==> src/rtl/issue_div_fifo_if.sv <==
// Issue-to-divide packet type and the handshake bundle between the issue stage,
// the divide FIFO and execute_div.
package issue_div_pkg;
  typedef struct packed {
    logic        enable;
    logic [5:0]  rob_id;
    logic [3:0]  div_op;
    logic [31:0] rs1_val;
    logic [31:0] rs2_val;
    logic [5:0]  rd_tag;
  } issue_execute_pack_t;
endpackage

interface issue_div_fifo_if #(
  parameter int DEPTH = 16
);
  import issue_div_pkg::*;
  localparam int CNT_W = $clog2(DEPTH) + 1;

  issue_execute_pack_t issue_div_fifo_data_in;
  logic                issue_div_fifo_push;
  logic                issue_div_fifo_full;
  issue_execute_pack_t issue_div_fifo_data_out;
  logic                issue_div_fifo_data_out_valid;
  logic                issue_div_fifo_pop;
  logic                issue_div_fifo_flush;
  logic [CNT_W-1:0]    issue_div_fifo_count;

  modport slave (
    input  issue_div_fifo_data_in,
    input  issue_div_fifo_push,
    input  issue_div_fifo_pop,
    input  issue_div_fifo_flush,
    output issue_div_fifo_full,
    output issue_div_fifo_data_out,
    output issue_div_fifo_data_out_valid,
    output issue_div_fifo_count
  );

  modport master (
    output issue_div_fifo_data_in,
    output issue_div_fifo_push,
    output issue_div_fifo_pop,
    output issue_div_fifo_flush,
    input  issue_div_fifo_full,
    input  issue_div_fifo_data_out,
    input  issue_div_fifo_data_out_valid,
    input  issue_div_fifo_count
  );
endinterface

==> src/rtl/issue_div_fifo.sv <==
// Circular FIFO holding issued packets for execute_div; wrap-bit pointers
// distinguish full from empty, and a commit flush empties it in one cycle.
module issue_div_fifo
  import issue_div_pkg::*;
#(
  parameter int DEPTH = 16,
  localparam int CNT_W = $clog2(DEPTH) + 1
) (
  input  logic               clk,
  input  logic               rst,
  issue_div_fifo_if.slave    bus
);
  localparam int IDX_W = $clog2(DEPTH);

  logic [CNT_W-1:0]    rptr_q, rptr_d;
  logic [CNT_W-1:0]    wptr_q, wptr_d;
  issue_execute_pack_t mem_q [DEPTH];

  logic empty;
  logic full;
  logic push_ok;
  logic pop_ok;

  assign empty = (rptr_q == wptr_q);
  assign full  = (rptr_q[IDX_W-1:0] == wptr_q[IDX_W-1:0]) &&
                 (rptr_q[IDX_W] != wptr_q[IDX_W]);

  // Flush outranks everything; full/empty come from the registered pointers only.
  always_comb begin
    push_ok = bus.issue_div_fifo_push && !bus.issue_div_fifo_flush && !full;
    pop_ok  = bus.issue_div_fifo_pop  && !bus.issue_div_fifo_flush && !empty;
    rptr_d  = rptr_q;
    wptr_d  = wptr_q;
    if (bus.issue_div_fifo_flush) begin
      rptr_d = '0;
      wptr_d = '0;
    end else begin
      if (push_ok) wptr_d = wptr_q + CNT_W'(1);
      if (pop_ok)  rptr_d = rptr_q + CNT_W'(1);
    end
  end

  always_ff @(posedge clk or negedge rst) begin
    if (!rst) begin
      rptr_q <= '0;
      wptr_q <= '0;
    end else begin
      rptr_q <= rptr_d;
      wptr_q <= wptr_d;
    end
  end

  // Storage is not reset; the empty check masks stale contents.
  always_ff @(posedge clk) begin
    if (push_ok) mem_q[wptr_q[IDX_W-1:0]] <= bus.issue_div_fifo_data_in;
  end

  assign bus.issue_div_fifo_full           = full;
  assign bus.issue_div_fifo_data_out_valid = !empty;
  assign bus.issue_div_fifo_count          = wptr_q - rptr_q;
  assign bus.issue_div_fifo_data_out       = empty ? '0 : mem_q[rptr_q[IDX_W-1:0]];

endmodule

==> src/flat_wrapper.sv <==
// flat-port wrapper written by rule: the top's interface ports become plain ports
module issue_div_fifo_flat import issue_div_pkg::*;
#(
  parameter int DEPTH = 16,
  localparam int CNT_W = $clog2(DEPTH) + 1
)
  (clk, rst, bus_issue_div_fifo_data_in, bus_issue_div_fifo_push, bus_issue_div_fifo_pop, bus_issue_div_fifo_flush, bus_issue_div_fifo_full, bus_issue_div_fifo_data_out, bus_issue_div_fifo_data_out_valid, bus_issue_div_fifo_count);
  issue_div_fifo_if #(.DEPTH(DEPTH)) bus_i ();
  input  logic clk;
  input  logic rst;
  input wire logic [$bits(bus_i.issue_div_fifo_data_in)-1:0] bus_issue_div_fifo_data_in;
  input wire logic [$bits(bus_i.issue_div_fifo_push)-1:0] bus_issue_div_fifo_push;
  input wire logic [$bits(bus_i.issue_div_fifo_pop)-1:0] bus_issue_div_fifo_pop;
  input wire logic [$bits(bus_i.issue_div_fifo_flush)-1:0] bus_issue_div_fifo_flush;
  output wire logic [$bits(bus_i.issue_div_fifo_full)-1:0] bus_issue_div_fifo_full;
  output wire logic [$bits(bus_i.issue_div_fifo_data_out)-1:0] bus_issue_div_fifo_data_out;
  output wire logic [$bits(bus_i.issue_div_fifo_data_out_valid)-1:0] bus_issue_div_fifo_data_out_valid;
  output wire logic [$bits(bus_i.issue_div_fifo_count)-1:0] bus_issue_div_fifo_count;
  assign bus_i.issue_div_fifo_data_in = bus_issue_div_fifo_data_in;
  assign bus_i.issue_div_fifo_push = bus_issue_div_fifo_push;
  assign bus_i.issue_div_fifo_pop = bus_issue_div_fifo_pop;
  assign bus_i.issue_div_fifo_flush = bus_issue_div_fifo_flush;
  assign bus_issue_div_fifo_full = bus_i.issue_div_fifo_full;
  assign bus_issue_div_fifo_data_out = bus_i.issue_div_fifo_data_out;
  assign bus_issue_div_fifo_data_out_valid = bus_i.issue_div_fifo_data_out_valid;
  assign bus_issue_div_fifo_count = bus_i.issue_div_fifo_count;
  issue_div_fifo #(.DEPTH(DEPTH)) u_core (.clk(clk), .rst(rst), .bus(bus_i));
endmodule
==> config.mk <==
export PLATFORM = asap7
export DESIGN_NAME = issue_div_fifo_flat
export DESIGN_NICKNAME = d
export VERILOG_FILES = /design/src/rtl/issue_div_fifo_if.sv /design/src/rtl/issue_div_fifo.sv /design/src/flat_wrapper.sv
export SDC_FILE = /design/constraint.sdc
export NUM_CORES = 1
export LEC_CHECK = 0
export ABC_AREA = 1
export BUFFER_PORTS_ARGS = -buffer_cell BUFx2_ASAP7_75t_R
export CORE_MARGIN = 1.5
export CORE_UTILIZATION = 55
export CORNER = WC
export CTS_BUF_LIST = BUFx8_ASAP7_75t_R
export DETAILED_ROUTE_END_ITERATION = 10
export GPL_ROUTABILITY_DRIVEN = 0
export PLACE_DENSITY = 0.71
export RECOVER_POWER = 50
export SYNTH_ARGS = -nofsm -noshare
export SYNTH_HDL_FRONTEND = slang
export SYNTH_SLANG_ARGS = --single-unit
==> constraint.sdc <==
# times in ps, capacitances in fF
create_clock -name clk -period 830 [get_ports clk]
set_input_delay 41.5 -clock clk [delete_from_list [all_inputs] [get_ports clk]]
set_output_delay 41.5 -clock clk [all_outputs]
set_load 5 [all_outputs]
==> key figures, run 1 <==
Global routing
  • Vias in the first global route: 74840
  • Largest net degree at the start of global routing: 70
  • Grt ovf: 0
  • Gr usage total: 14.61%
  • First-pass GRT wire length: 45450 um

Floorplan
  • Die Y: 49.99 um
  • Chip width: 49.99 um
  • Floorplan row count: 173
  • Core Region: 2192 um^2
  • Die area: 2499 um^2
  • # IOs: 174
  • Initial core utilization: 55.41%

Final layout
  • P&R area growth vs syn: 2.166%
  • Fraction of layout cells with a size suffix above 1: 12.00%
  • Commonest non-fill, non-tap cell in the layout: NAND2x1
  • Most frequent cells in the layout: NAND2x1, OAI21x1, INVx1
  • Post-layout nets: 9434
  • Cell area after layout: 1241 um^2
  • Fillers: 11320
  • Ant diodes: 0
  • Finished Layout Cells: 9905

Critical path
  • Critical path capture point type: flip-flop
  • R2r worst-path depth: 7
  • FF-to-FF setup slack: 22 ps
  • CP arrival: 941 ps
  • Setup crit start kind: flip-flop
  • Critical Setup Path Class: reg -> reg
  • CP Max Fanout: 30
  • Critical path required time: 963 ps

Clock network
  • Root Driver: BUFx8
  • Clk pin slew, worst setup/hold paths: 23 ps
  • CTS tree: built
  • Clock tree buffer depth: 3
  • H-Tree Level Count: 4
  • CTS sink cnt: 1306
  • Total CTS buffers: 169
  • Worst-Skew Late Latency: 161 ps

Drt
  • Vias after detailed routing: 84500
  • WL/cell: 3.132 um
  • Post-DRT Antenna Nets: 0
  • Total Routed Length: 31030 um
  • Residual DRC: 0
  • Initial DRC Count: 1178
  • Via density: 8.531
  • First-pass DRT Iterations: 6

Logic synthesis
  • Seq/Total Area, Yosys: 31.43%
  • Synth Instances: 9365
  • Total of warnings raised by yosys: 1
  • Post-synthesis register bit count: 1306
  • Yosys cell types: 27
  • Netlist Area Pre-Place: 1214 um^2
  • Mean Syn Cell Area: 0.1297 um^2

Placed design
  • Hpwl dp: 18430 um
  • IO Port Bufs: 173
  • Cell total after placement: 9343
  • Area after DPL: 1178 um^2

Timing
  • Rel. slew slack: -43.74%
  • Clock Skew: 11.77 ps
  • Final setup fails: 0
  • Slew Viols, Final: 247
  • Max Clk Rate: 1238 MHz
  • Worst Max-Slew Pin Slew: 460.0 ps
  • Hold Violations, Final: 0
  • Fin Setup TNS: 0 ps
  • Fin crit period: 807.9 ps
  • Period utilization: 97.34%
  • Fin Hold WS: 19.09 ps

Worst hold path
  • Hold Path Stages: 4
  • Worst hold-check path type: in -> reg

Run
  • Total of max-cap violations: 0

Status
  • Failing checks: max-slew violations
  • Outcome: complete, but fails checks

Pwr
  • Power Density: 3512 nW/um^2
  • Static Leak: 13080 nW
  • Worst ir drop on vdd: 0.001846 V
-- cells by family after synthesis --
kind of cell	Yosys count	share of synthesized area, %
flops	1306	31.43
compound gates	2610	25.16
buf+inv	2298	12.82
other cells	1	0.003602
simple gates	3132	30.34
xor+xnor	15	0.1981
fa+ha+maj	3	0.04442
-- Yosys cell counts --
cell	instances	share of area [%]
INVx1	1327	4.8
AO21x1	245	1.8
AND2x2	13	0.094
FAx1	2	0.034
DFFASRHQNx1	10	0.31
OR3x1	1	0.0072
BUFx5	2	0.019
MAJx2	1	0.011
TIEHIx1	1	0.0036
BUFx12f	102	2.2
AOI21x1	411	3.9
XNOR2x2	6	0.079
AOI22x1	324	3.9
XOR2x2	9	0.12
NAND2x2	1	0.012
BUFx6f	59	0.71
NAND2x1	1796	13
NOR2x1	17	0.12
BUFx10	1	0.017
BUFx2	668	4.0
OA21x2	81	0.68
DFFHQNx1	1296	31
NAND3x1	1296	17
BUFx3	71	0.51
AND3x1	8	0.058
BUFx4	68	0.57
OAI21x1	1549	15
-- per-stage QoR --
| stage | util, % | total power, mW | setup slack [ps] |
|---|---|---|---|
| 5_1_grt | 56.61 | 4.470 | -1.574 |
| 3_3_place_gp | 53.75 | 3.103 | 145.0 |
| 2_1_floorplan | - | 2.961 | 290.5 |
| 4_1_cts | 56.55 | 4.351 | 1.516 |
| 6_report | 56.61 | 4.358 | 22.10 |
| 3_5_place_dp | 53.75 | 3.115 | 138.7 |
-- worst max-delay path, cell delays in order (launching register included) --
cell and delay [ps]:
DFFASRHQNx1 131, INVx1 49, NOR2x1 41, AND2x2 50
BUFx2 184, BUFx2 222, NAND3x1 37, NAND2x1 26
-- metal layers --
metal | routed length, um | vias to the layer above | global-route usage, %
M1 | - | 30110 | -
M2 | 10720 | 47800 | 34.24
M3 | 15620 | 5979 | 30.86
M4 | 3882 | 619 | 3.029
M5 | 809 | 0 | 2.607
M6 | 0 | 0 | 0
M7 | 0 | - | 0
-- power breakdown --
group	switching [mW]	leakage, nW	internal (mW)
clock	0.551	762	0.713
sequential	0.0480	3440	1.79
combinational	0.849	8880	0.395
total	1.45	13100	2.90
-- cell type report --
type,instances,area (um^2),area share (%)
flip-flops and latches,1306,381.7,30.76
clock buffers,220,38.49,3.102
tie cells,10,0.4374,0.03525
clock inverters,77,3.747,0.3020
inverters,1327,59.69,4.811
repair buffers,772,66.94,5.395
multi-input cells,5760,677.1,54.57
well taps,433,12.63,1.018
-- sequential cells by signal (all words and copies together) (netlist names) --
register       cells
u_core.mem_q    1296
u_core.rptr_q      5
u_core.wptr_q      5
-- path summary, 6_finish.rpt --
check,from,endpoint
setup / recovery,u_core.wptr_q[0],u_core.mem_q[14][42]
hold / removal,bus_issue_div_fifo_data_in[34],u_core.mem_q[1][34]
setup reg to reg,u_core.wptr_q[0],u_core.mem_q[14][42]
hold reg to reg,u_core.mem_q[1][41],u_core.mem_q[1][41]
max in group asynchronous,rst,u_core.rptr_q[2]
min in group asynchronous,rst,u_core.wptr_q[4]
-- what timing repair did --
action	CTS	global route
hold endpoints to repair	1316	0
hold buffers	252	0
pin swaps	1	2
endpoints found under the setup margin	79	74
setup buffers	2	11
gates resized for setup	18	25
Note: power is estimated with default switching activity, not from simulation.
==> run 2: changes to the inputs <==
--- a/config.mk
+++ b/config.mk
@@ -15,6 +15,7 @@
 export GPL_ROUTABILITY_DRIVEN = 0
 export PLACE_DENSITY = 0.71
 export RECOVER_POWER = 50
+export REMOVE_ABC_BUFFERS = 1
 export SYNTH_ARGS = -nofsm -noshare
 export SYNTH_HDL_FRONTEND = slang
 export SYNTH_SLANG_ARGS = --single-unit
==> run 2 against run 1 <==
Effect of this change:
- the flow now finishes without violations
- cell count is 0.75% lower
- clock skew rose by 2.3 ps
- flip-flop and latch count did not move
- critical endpoint is now bus_issue_div_fifo_data_out[5]
- register-to-register slack improved by 110 ps
- worst hold slack got worse by 0.57 ps
- via count down 0.41%
- critical path depth rose by 2
- final area decreased by 0.51%
- core utilization decreased by 0.29 points
- power decreased by 0.45%
==> key figures, run 2 (same netlist as run 1, synthesis figures left out) <==
Drt
  • Total Routed Length: 30820 um (-0.66%)
  • Vias after detailed routing: 84160 (-0.41%)
  • Post-DRT Antenna Nets: 0 (unchanged)
  • First-pass DRT Iterations: 6 (unchanged)
  • WL M3: 15200 um (-2.7%)
  • M4 WL: 3991 um (+2.8%)
  • Initial DRC Count: 1359 (+15%)
  • Via density: 8.561 (+0.34%)
  • Residual DRC: 0 (unchanged)
  • WL/cell: 3.135 um (about the same)
  • Wl on M2: 11000 um (+2.6%)

Floorplan
  • Core Region: 2192 um^2 (unchanged)
  • Die Y: 49.99 um (unchanged)
  • # IOs: 174 (unchanged)
  • Floorplan row count: 173 (unchanged)
  • Die area: 2499 um^2 (unchanged)
  • Chip width: 49.99 um (unchanged)
  • Initial core utilization: 55.41% (unchanged)

Critical path
  • FF-to-FF setup slack: 130 ps (+108 ps)
  • Critical Setup Path Class: reg -> out
  • Crit path cell chain: BUFx10 -> NOR2x2 -> BUFx6f -> BUFx6f -> AOI22x1 -> AOI21x1 -> OAI21x1 -> AOI21x1 -> BUFx2
  • CP arrival: 767 ps (-174 ps)
  • CP Max Fanout: 45 (+50%)
  • Buf+Inv Stages, Crit Path: 4 (+1)
  • Max incr delay on CP: 126 ps (-96 ps)
  • CP max stage cell: DFFASRHQNx1
  • Crit-path leading delay family: buffers and inverters
  • R2r startpoint: u_core.wptr_q[2]
  • Setup crit start kind: flip-flop
  • R2r worst-path depth: 8 (+1)
  • Critical path capture point type: output port
  • Critical path required time: 789 ps (-175 ps)
  • Reg-to-reg endpoint: u_core.mem_q[14][77]

Final layout
  • Ant diodes: 0 (unchanged)
  • Post-layout nets: 9358 (-0.81%)
  • Commonest non-fill, non-tap cell in the layout: NAND2x1
  • Register area: 381.7 um^2 (unchanged)
  • Fin util: 56.32% (-0.29 points)
  • Max reg flops: 1296 (unchanged)
  • Fraction of layout cells with a size suffix above 1: 11.27% (-0.74 points)
  • Fillers: 11230 (-0.79%)
  • Most frequent cells in the layout: NAND2x1, OAI21x1, INVx1
  • Multi-input logic area: 677.2 um^2 (about the same)
  • P&R area growth vs syn: 1.649%

Timing
  • Worst Max-Slew Pin Slew: 307.5 ps (-152.5 ps)
  • Clock Skew: 14.04 ps (+2.266 ps)
  • RSZ-0062 raised after global routing: true
  • Period utilization: 97.43% (about the same)
  • Hold Violations, Final: 0 (unchanged)
  • Final setup fails: 0 (unchanged)
  • Fin worst setup slack: 21.35 ps (-0.7455 ps)
  • Max Clk Rate: 1237 MHz (about the same)
  • Rel. slew slack: 3.911% (+48 points)
  • Fin crit period: 808.6 ps (+0.7455 ps)
  • Slew Viols, Final: 0 (-100%)
  • Fin Hold WS: 18.52 ps (-0.5684 ps)

Pwr
  • Static Leak: 12940 nW (-1.1%)
  • Worst ir drop on vdd: 0.001577 V (-15%)
  • Power Density: 3514 nW/um^2 (about the same)

Placed design
  • Pre-CTS setup slack: 143.9 ps (+5.185 ps)
  • Hpwl dp: 17740 um (-3.8%)
  • IO Port Bufs: 173 (unchanged)

Clock network
  • H-Tree Level Count: 4 (unchanged)
  • Clock tree buffer depth: 3 (unchanged)
  • Worst-Skew Late Latency: 163 ps (+2 ps)
  • Clk pin slew, worst setup/hold paths: 22 ps (about the same)
  • CTS tree: built
  • Total CTS buffers: 168 (-0.59%)
  • CTS sink cnt: 1306 (unchanged)
  • Root Driver: BUFx8

Global routing
  • First-pass GRT wire length: 45120 um (-0.73%)
  • Largest net degree at the start of global routing: 81 (+16%)
  • Vias in the first global route: 74220 (-0.84%)
  • Grt ovf: 0 (unchanged)
  • Gr usage total: 14.50% (-0.10 points)

Worst hold path
  • Hold path startpoint: bus_issue_div_fifo_data_in[2]
  • Worst hold-check path type: in -> reg
  • Hold Path Stages: 6 (+2)
  • Hold Path Sink: u_core.mem_q[4][2]

Run
  • Total of max-cap violations: 0 (unchanged)

Status
  • Outcome: complete, no violations
[run 2: cell count changes in the layout (fill, tap and decap cells not counted), moves of 2 or more]
cell	previous run	this run
BUFx10	5	3
BUFx4	3	1
BUFx5	68	63
INVx2	4	2
INVx6	1	4
BUFx8	222	216
BUFx3	81	71
INVx3	4	6
INVx1	1372	1377
BUFx2	536	471
BUFx6f	75	84
[run 2: per-layer routing]
metal	share of wire, %	global-route usage, %
M2	36	35.39
M3	49	29.83
M4	13	3.009
M5	2.0	2.119
M6	0.0097	0.007351
M7	0.029	0.01765
[run 2: cell type report]
class	instances	share of cell area (%)
multi-input combinational	5760	54.86
sequential	1306	30.92
timing repair buffer	697	4.982
inverter	1327	4.775
clock buffer	213	3.019
tap	433	1.023
clock inverter	85	0.3909
tie	10	0.03543
[run 2: power by group]
group          internal, mW  switching, mW  total (mW)
logic                 0.391          0.843        1.24
clock network         0.695          0.559        1.25
registers              1.79         0.0478        1.84
[run 2: worst register-to-register path, stage delays in order (launching register included)]
cell,delay [ps]
DFFASRHQNx1,149
XNOR2x2,82
NAND2x1,20
NOR2x1,28
AOI21x1,95
BUFx6f,77
BUFx6f,94
NAND3x1,99
NAND2x1,27
[run 2: how the worst max path moves through the flow]
stage / startpoint / to / depth (start not counted)
final: u_core.rptr_q[0] / bus_issue_div_fifo_data_out[5] / 9
after floorplan: u_core.rptr_q[0] / u_core.wptr_q[0] / 6
after global placement: u_core.rptr_q[0] / bus_issue_div_fifo_data_out[78] / 8
after detailed placement: u_core.rptr_q[0] / bus_issue_div_fifo_data_out[78] / 8
after CTS: u_core.rptr_q[0] / bus_issue_div_fifo_data_out[16] / 8
after global routing: u_core.rptr_q[0] / bus_issue_div_fifo_data_out[12] / 8
[run 2: timing repair]
action | CTS | global route
endpoints found under the setup margin | 76 | 54
setup buffers | 1 | 8
hold buffers | 211 | 1
gates resized for setup | 14 | 18
endpoints found under the hold margin | 1316 | 1
[run 2: through the flow]
stage / setup TNS, ps / area (um^2) / power, mW / cells
finish: 0 / 1235 / 4.338 / 9831
global route: -1.908 / 1235 / 4.454 / 9831
CTS: 0 / 1233 / 4.331 / 9822
detailed placement: 0 / 1175 / 3.110 / 9312
global placement: 0 / 1175 / 3.097 / 9312
floorplan: - / 1117 / 3.314 / 8403
==> run 3: changes to the inputs <==
--- a/config.mk
+++ b/config.mk
@@ -10,7 +10,7 @@
 export CORE_MARGIN = 1.5
 export CORE_UTILIZATION = 55
 export CORNER = WC
-export CTS_BUF_LIST = BUFx8_ASAP7_75t_R
+export CTS_BUF_LIST = BUFx16f_ASAP7_75t_R
 export DETAILED_ROUTE_END_ITERATION = 10
 export GPL_ROUTABILITY_DRIVEN = 0
 export PLACE_DENSITY = 0.71
==> run 3 against run 2 <==
Effect of this change:
- the run now ends with max-slew violations unresolved
- first-iteration DRC count down 4.6%
- worst hold slack better by 1.4 ps
- via count down 1.3%
- largest power group unchanged
- global-route usage down 0.19 points
- power down 2.9%
- core utilization down 0.99 points
- final area down 1.8%
- critical path depth down 2
- count of clock-buffer cells in the layout down 125
- sequential share of layout area up 0.55 points
- clock power down 9%
==> key figures, run 3 (same netlist as run 1, synthesis figures left out) <==
Status
  • Outcome: complete, but fails checks
  • Failing checks: max-slew violations

Critical path
  • Crit path cell chain: INVx1 -> NOR2x1 -> AND2x2 -> INVx2 -> BUFx2 -> OAI21x1 -> NAND2x1
  • Critical Setup Path Class: reg -> reg
  • Critical path required time: 931 ps (+142 ps)
  • CP max stage cell: INVx2
  • Critical path capture point type: flip-flop
  • Setup crit start kind: flip-flop
  • Crit-path leading delay family: buffers and inverters
  • Buf+Inv Stages, Crit Path: 3 (-1)
  • Max incr delay on CP: 191 ps (+65 ps)
  • CP Max Fanout: 27 (-40%)
  • CP arrival: 917 ps (+150 ps)

Drt
  • First-pass DRT Iterations: 7 (+1)
  • M4 WL: 3942 um (-1.2%)
  • Wl on M2: 10920 um (-0.71%)
  • Vias after detailed routing: 83030 (-1.3%)
  • WL M3: 15160 um (-0.28%)
  • Via density: 8.695 (+1.6%)
  • Post-DRT Antenna Nets: 0 (unchanged)
  • Residual DRC: 0 (unchanged)
  • WL/cell: 3.195 um (+1.9%)
  • Initial DRC Count: 1297 (-4.6%)
  • Total Routed Length: 30510 um (-1.0%)

Floorplan
  • Floorplan row count: 173 (unchanged)
  • Initial core utilization: 55.41% (unchanged)
  • # IOs: 174 (unchanged)
  • Die area: 2499 um^2 (unchanged)
  • Die Y: 49.99 um (unchanged)
  • Core Region: 2192 um^2 (unchanged)
  • Chip width: 49.99 um (unchanged)

Global routing
  • Largest net degree at the start of global routing: 81 (unchanged)
  • First-pass GRT wire length: 44550 um (-1.3%)
  • Grt ovf: 0 (unchanged)
  • Vias in the first global route: 72790 (-1.9%)
  • Gr usage total: 14.31% (-0.19 points)

Clock network
  • CTS tree: built
  • Root Driver: BUFx16f
  • Clk pin slew, worst setup/hold paths: 23 ps (about the same)
  • H-Tree Level Count: 3 (-1)
  • Total CTS buffers: 79 (-53%)
  • CTS sink cnt: 1306 (unchanged)
  • Clock tree buffer depth: 3 (unchanged)
  • Worst-Skew Late Latency: 132 ps (-31 ps)

Pwr
  • Worst ir drop on vdd: 0.001983 V (+26%)
  • Power Density: 3474 nW/um^2 (-1.2%)
  • Static Leak: 12630 nW (-2.4%)

Timing
  • Clock Skew: 14.59 ps (+0.5457 ps)
  • Slew Viols, Final: 489 (+489)
  • Period utilization: 98.36% (+0.94 points)
  • Final setup fails: 0 (unchanged)
  • Max Clk Rate: 1225 MHz (-0.95%)
  • RSZ-0062 raised after global routing: false
  • Rel. slew slack: -39.19% (-43 points)
  • Fin Setup TNS: 0 ps (unchanged)
  • Worst Max-Slew Pin Slew: 445.4 ps (+137.9 ps)
  • Hold Violations, Final: 0 (unchanged)
  • Fin Hold WS: 19.96 ps (+1.441 ps)
  • Fin crit period: 816.4 ps (+7.764 ps)

Final layout
  • Post-layout nets: 9142 (-2.3%)
  • Max reg flops: 1296 (unchanged)
  • Commonest non-fill, non-tap cell in the layout: NAND2x1
  • Fillers: 11230 (-0.018%)
  • Most frequent cells in the layout: NAND2x1, OAI21x1, INVx1
  • Fin util: 55.33% (-0.99 points)
  • Fraction of layout cells with a size suffix above 1: 9.094% (-2.2 points)
  • Ant diodes: 0 (unchanged)
  • P&R area growth vs syn: -0.1424%

Placed design
  • Hpwl dp: 17740 um (unchanged)
  • IO Port Bufs: 173 (unchanged)

Run
  • Total of max-cap violations: 0 (unchanged)

Worst hold path
  • Worst hold-check path type: in -> reg
## run 3: tightest hold or removal path, stage by stage
cell and delay [ps]:
BUFx2 66, NAND3x1 44, NAND2x1 17
## run 3: worst paths after layout
| path | startpoint | endpoint | slack [ps] | cells past startpoint |
|---|---|---|---|---|
| min | bus_issue_div_fifo_data_in[36] | u_core.mem_q[14][36] | 20 | 3 |
| max in group asynchronous | rst | u_core.wptr_q[1] | 761 | 6 |
| max reg2reg | u_core.wptr_q[0] | u_core.mem_q[2][0] | 14 | 7 |
| min in group asynchronous | rst | u_core.rptr_q[4] | 31 | 6 |
| min reg2reg | u_core.mem_q[1][73] | u_core.mem_q[1][73] | 92 | 3 |
| max | u_core.wptr_q[0] | u_core.mem_q[2][0] | 14 | 7 |
## run 3: metal layers
layer  vias to the layer above  track usage (%)  share of wire, %
M2                       47330            35.22                36
M4                         409            2.644                13
M7                           -                0                 0
M1                       29460                -                 -
M3                        5835            29.73                50
M6                           0                0                 0
M5                           0            1.698               1.6
## run 3: cell type report
class	count	area (um^2)	share of cell area, %
Sequential cell	1306	381.7	31.47
Clock inverter	55	4.214	0.3474
Tap cell	433	12.63	1.041
Inverter	1327	58.86	4.853
Clock buffer	88	28.23	2.328
Timing Repair Buffer	570	49.59	4.089
Tie cell	10	0.4374	0.03607
Multi-Input combinational cell	5760	677.1	55.83
## run 3: through the flow
step	power (mW)	cell area, um^2	worst slack [ps]	cells
detailed placement	3.110	1175	143.9	9312
finish	4.213	1213	13.59	9549
floorplan	3.314	1117	-12872	8403
global placement	3.097	1175	151.0	9312
CTS	4.213	1215	1.445	9547
global route	4.317	1213	1.290	9549
## run 3: report_power, final
group / switching, mW / internal, mW
Sequential: 0.0477 / 1.79
Clock: 0.557 / 0.585
Combinational: 0.839 / 0.381
Total: 1.44 / 2.76
## run 3: repair_timing
action                                  in CTS  in global routing
gates resized for setup                      5                  1
hold buffers                                92                  0
setup buffers                                0                  2
endpoints found under the hold margin     1037                  0
pin swaps                                    0                  0
endpoints found under the setup margin      16                 22
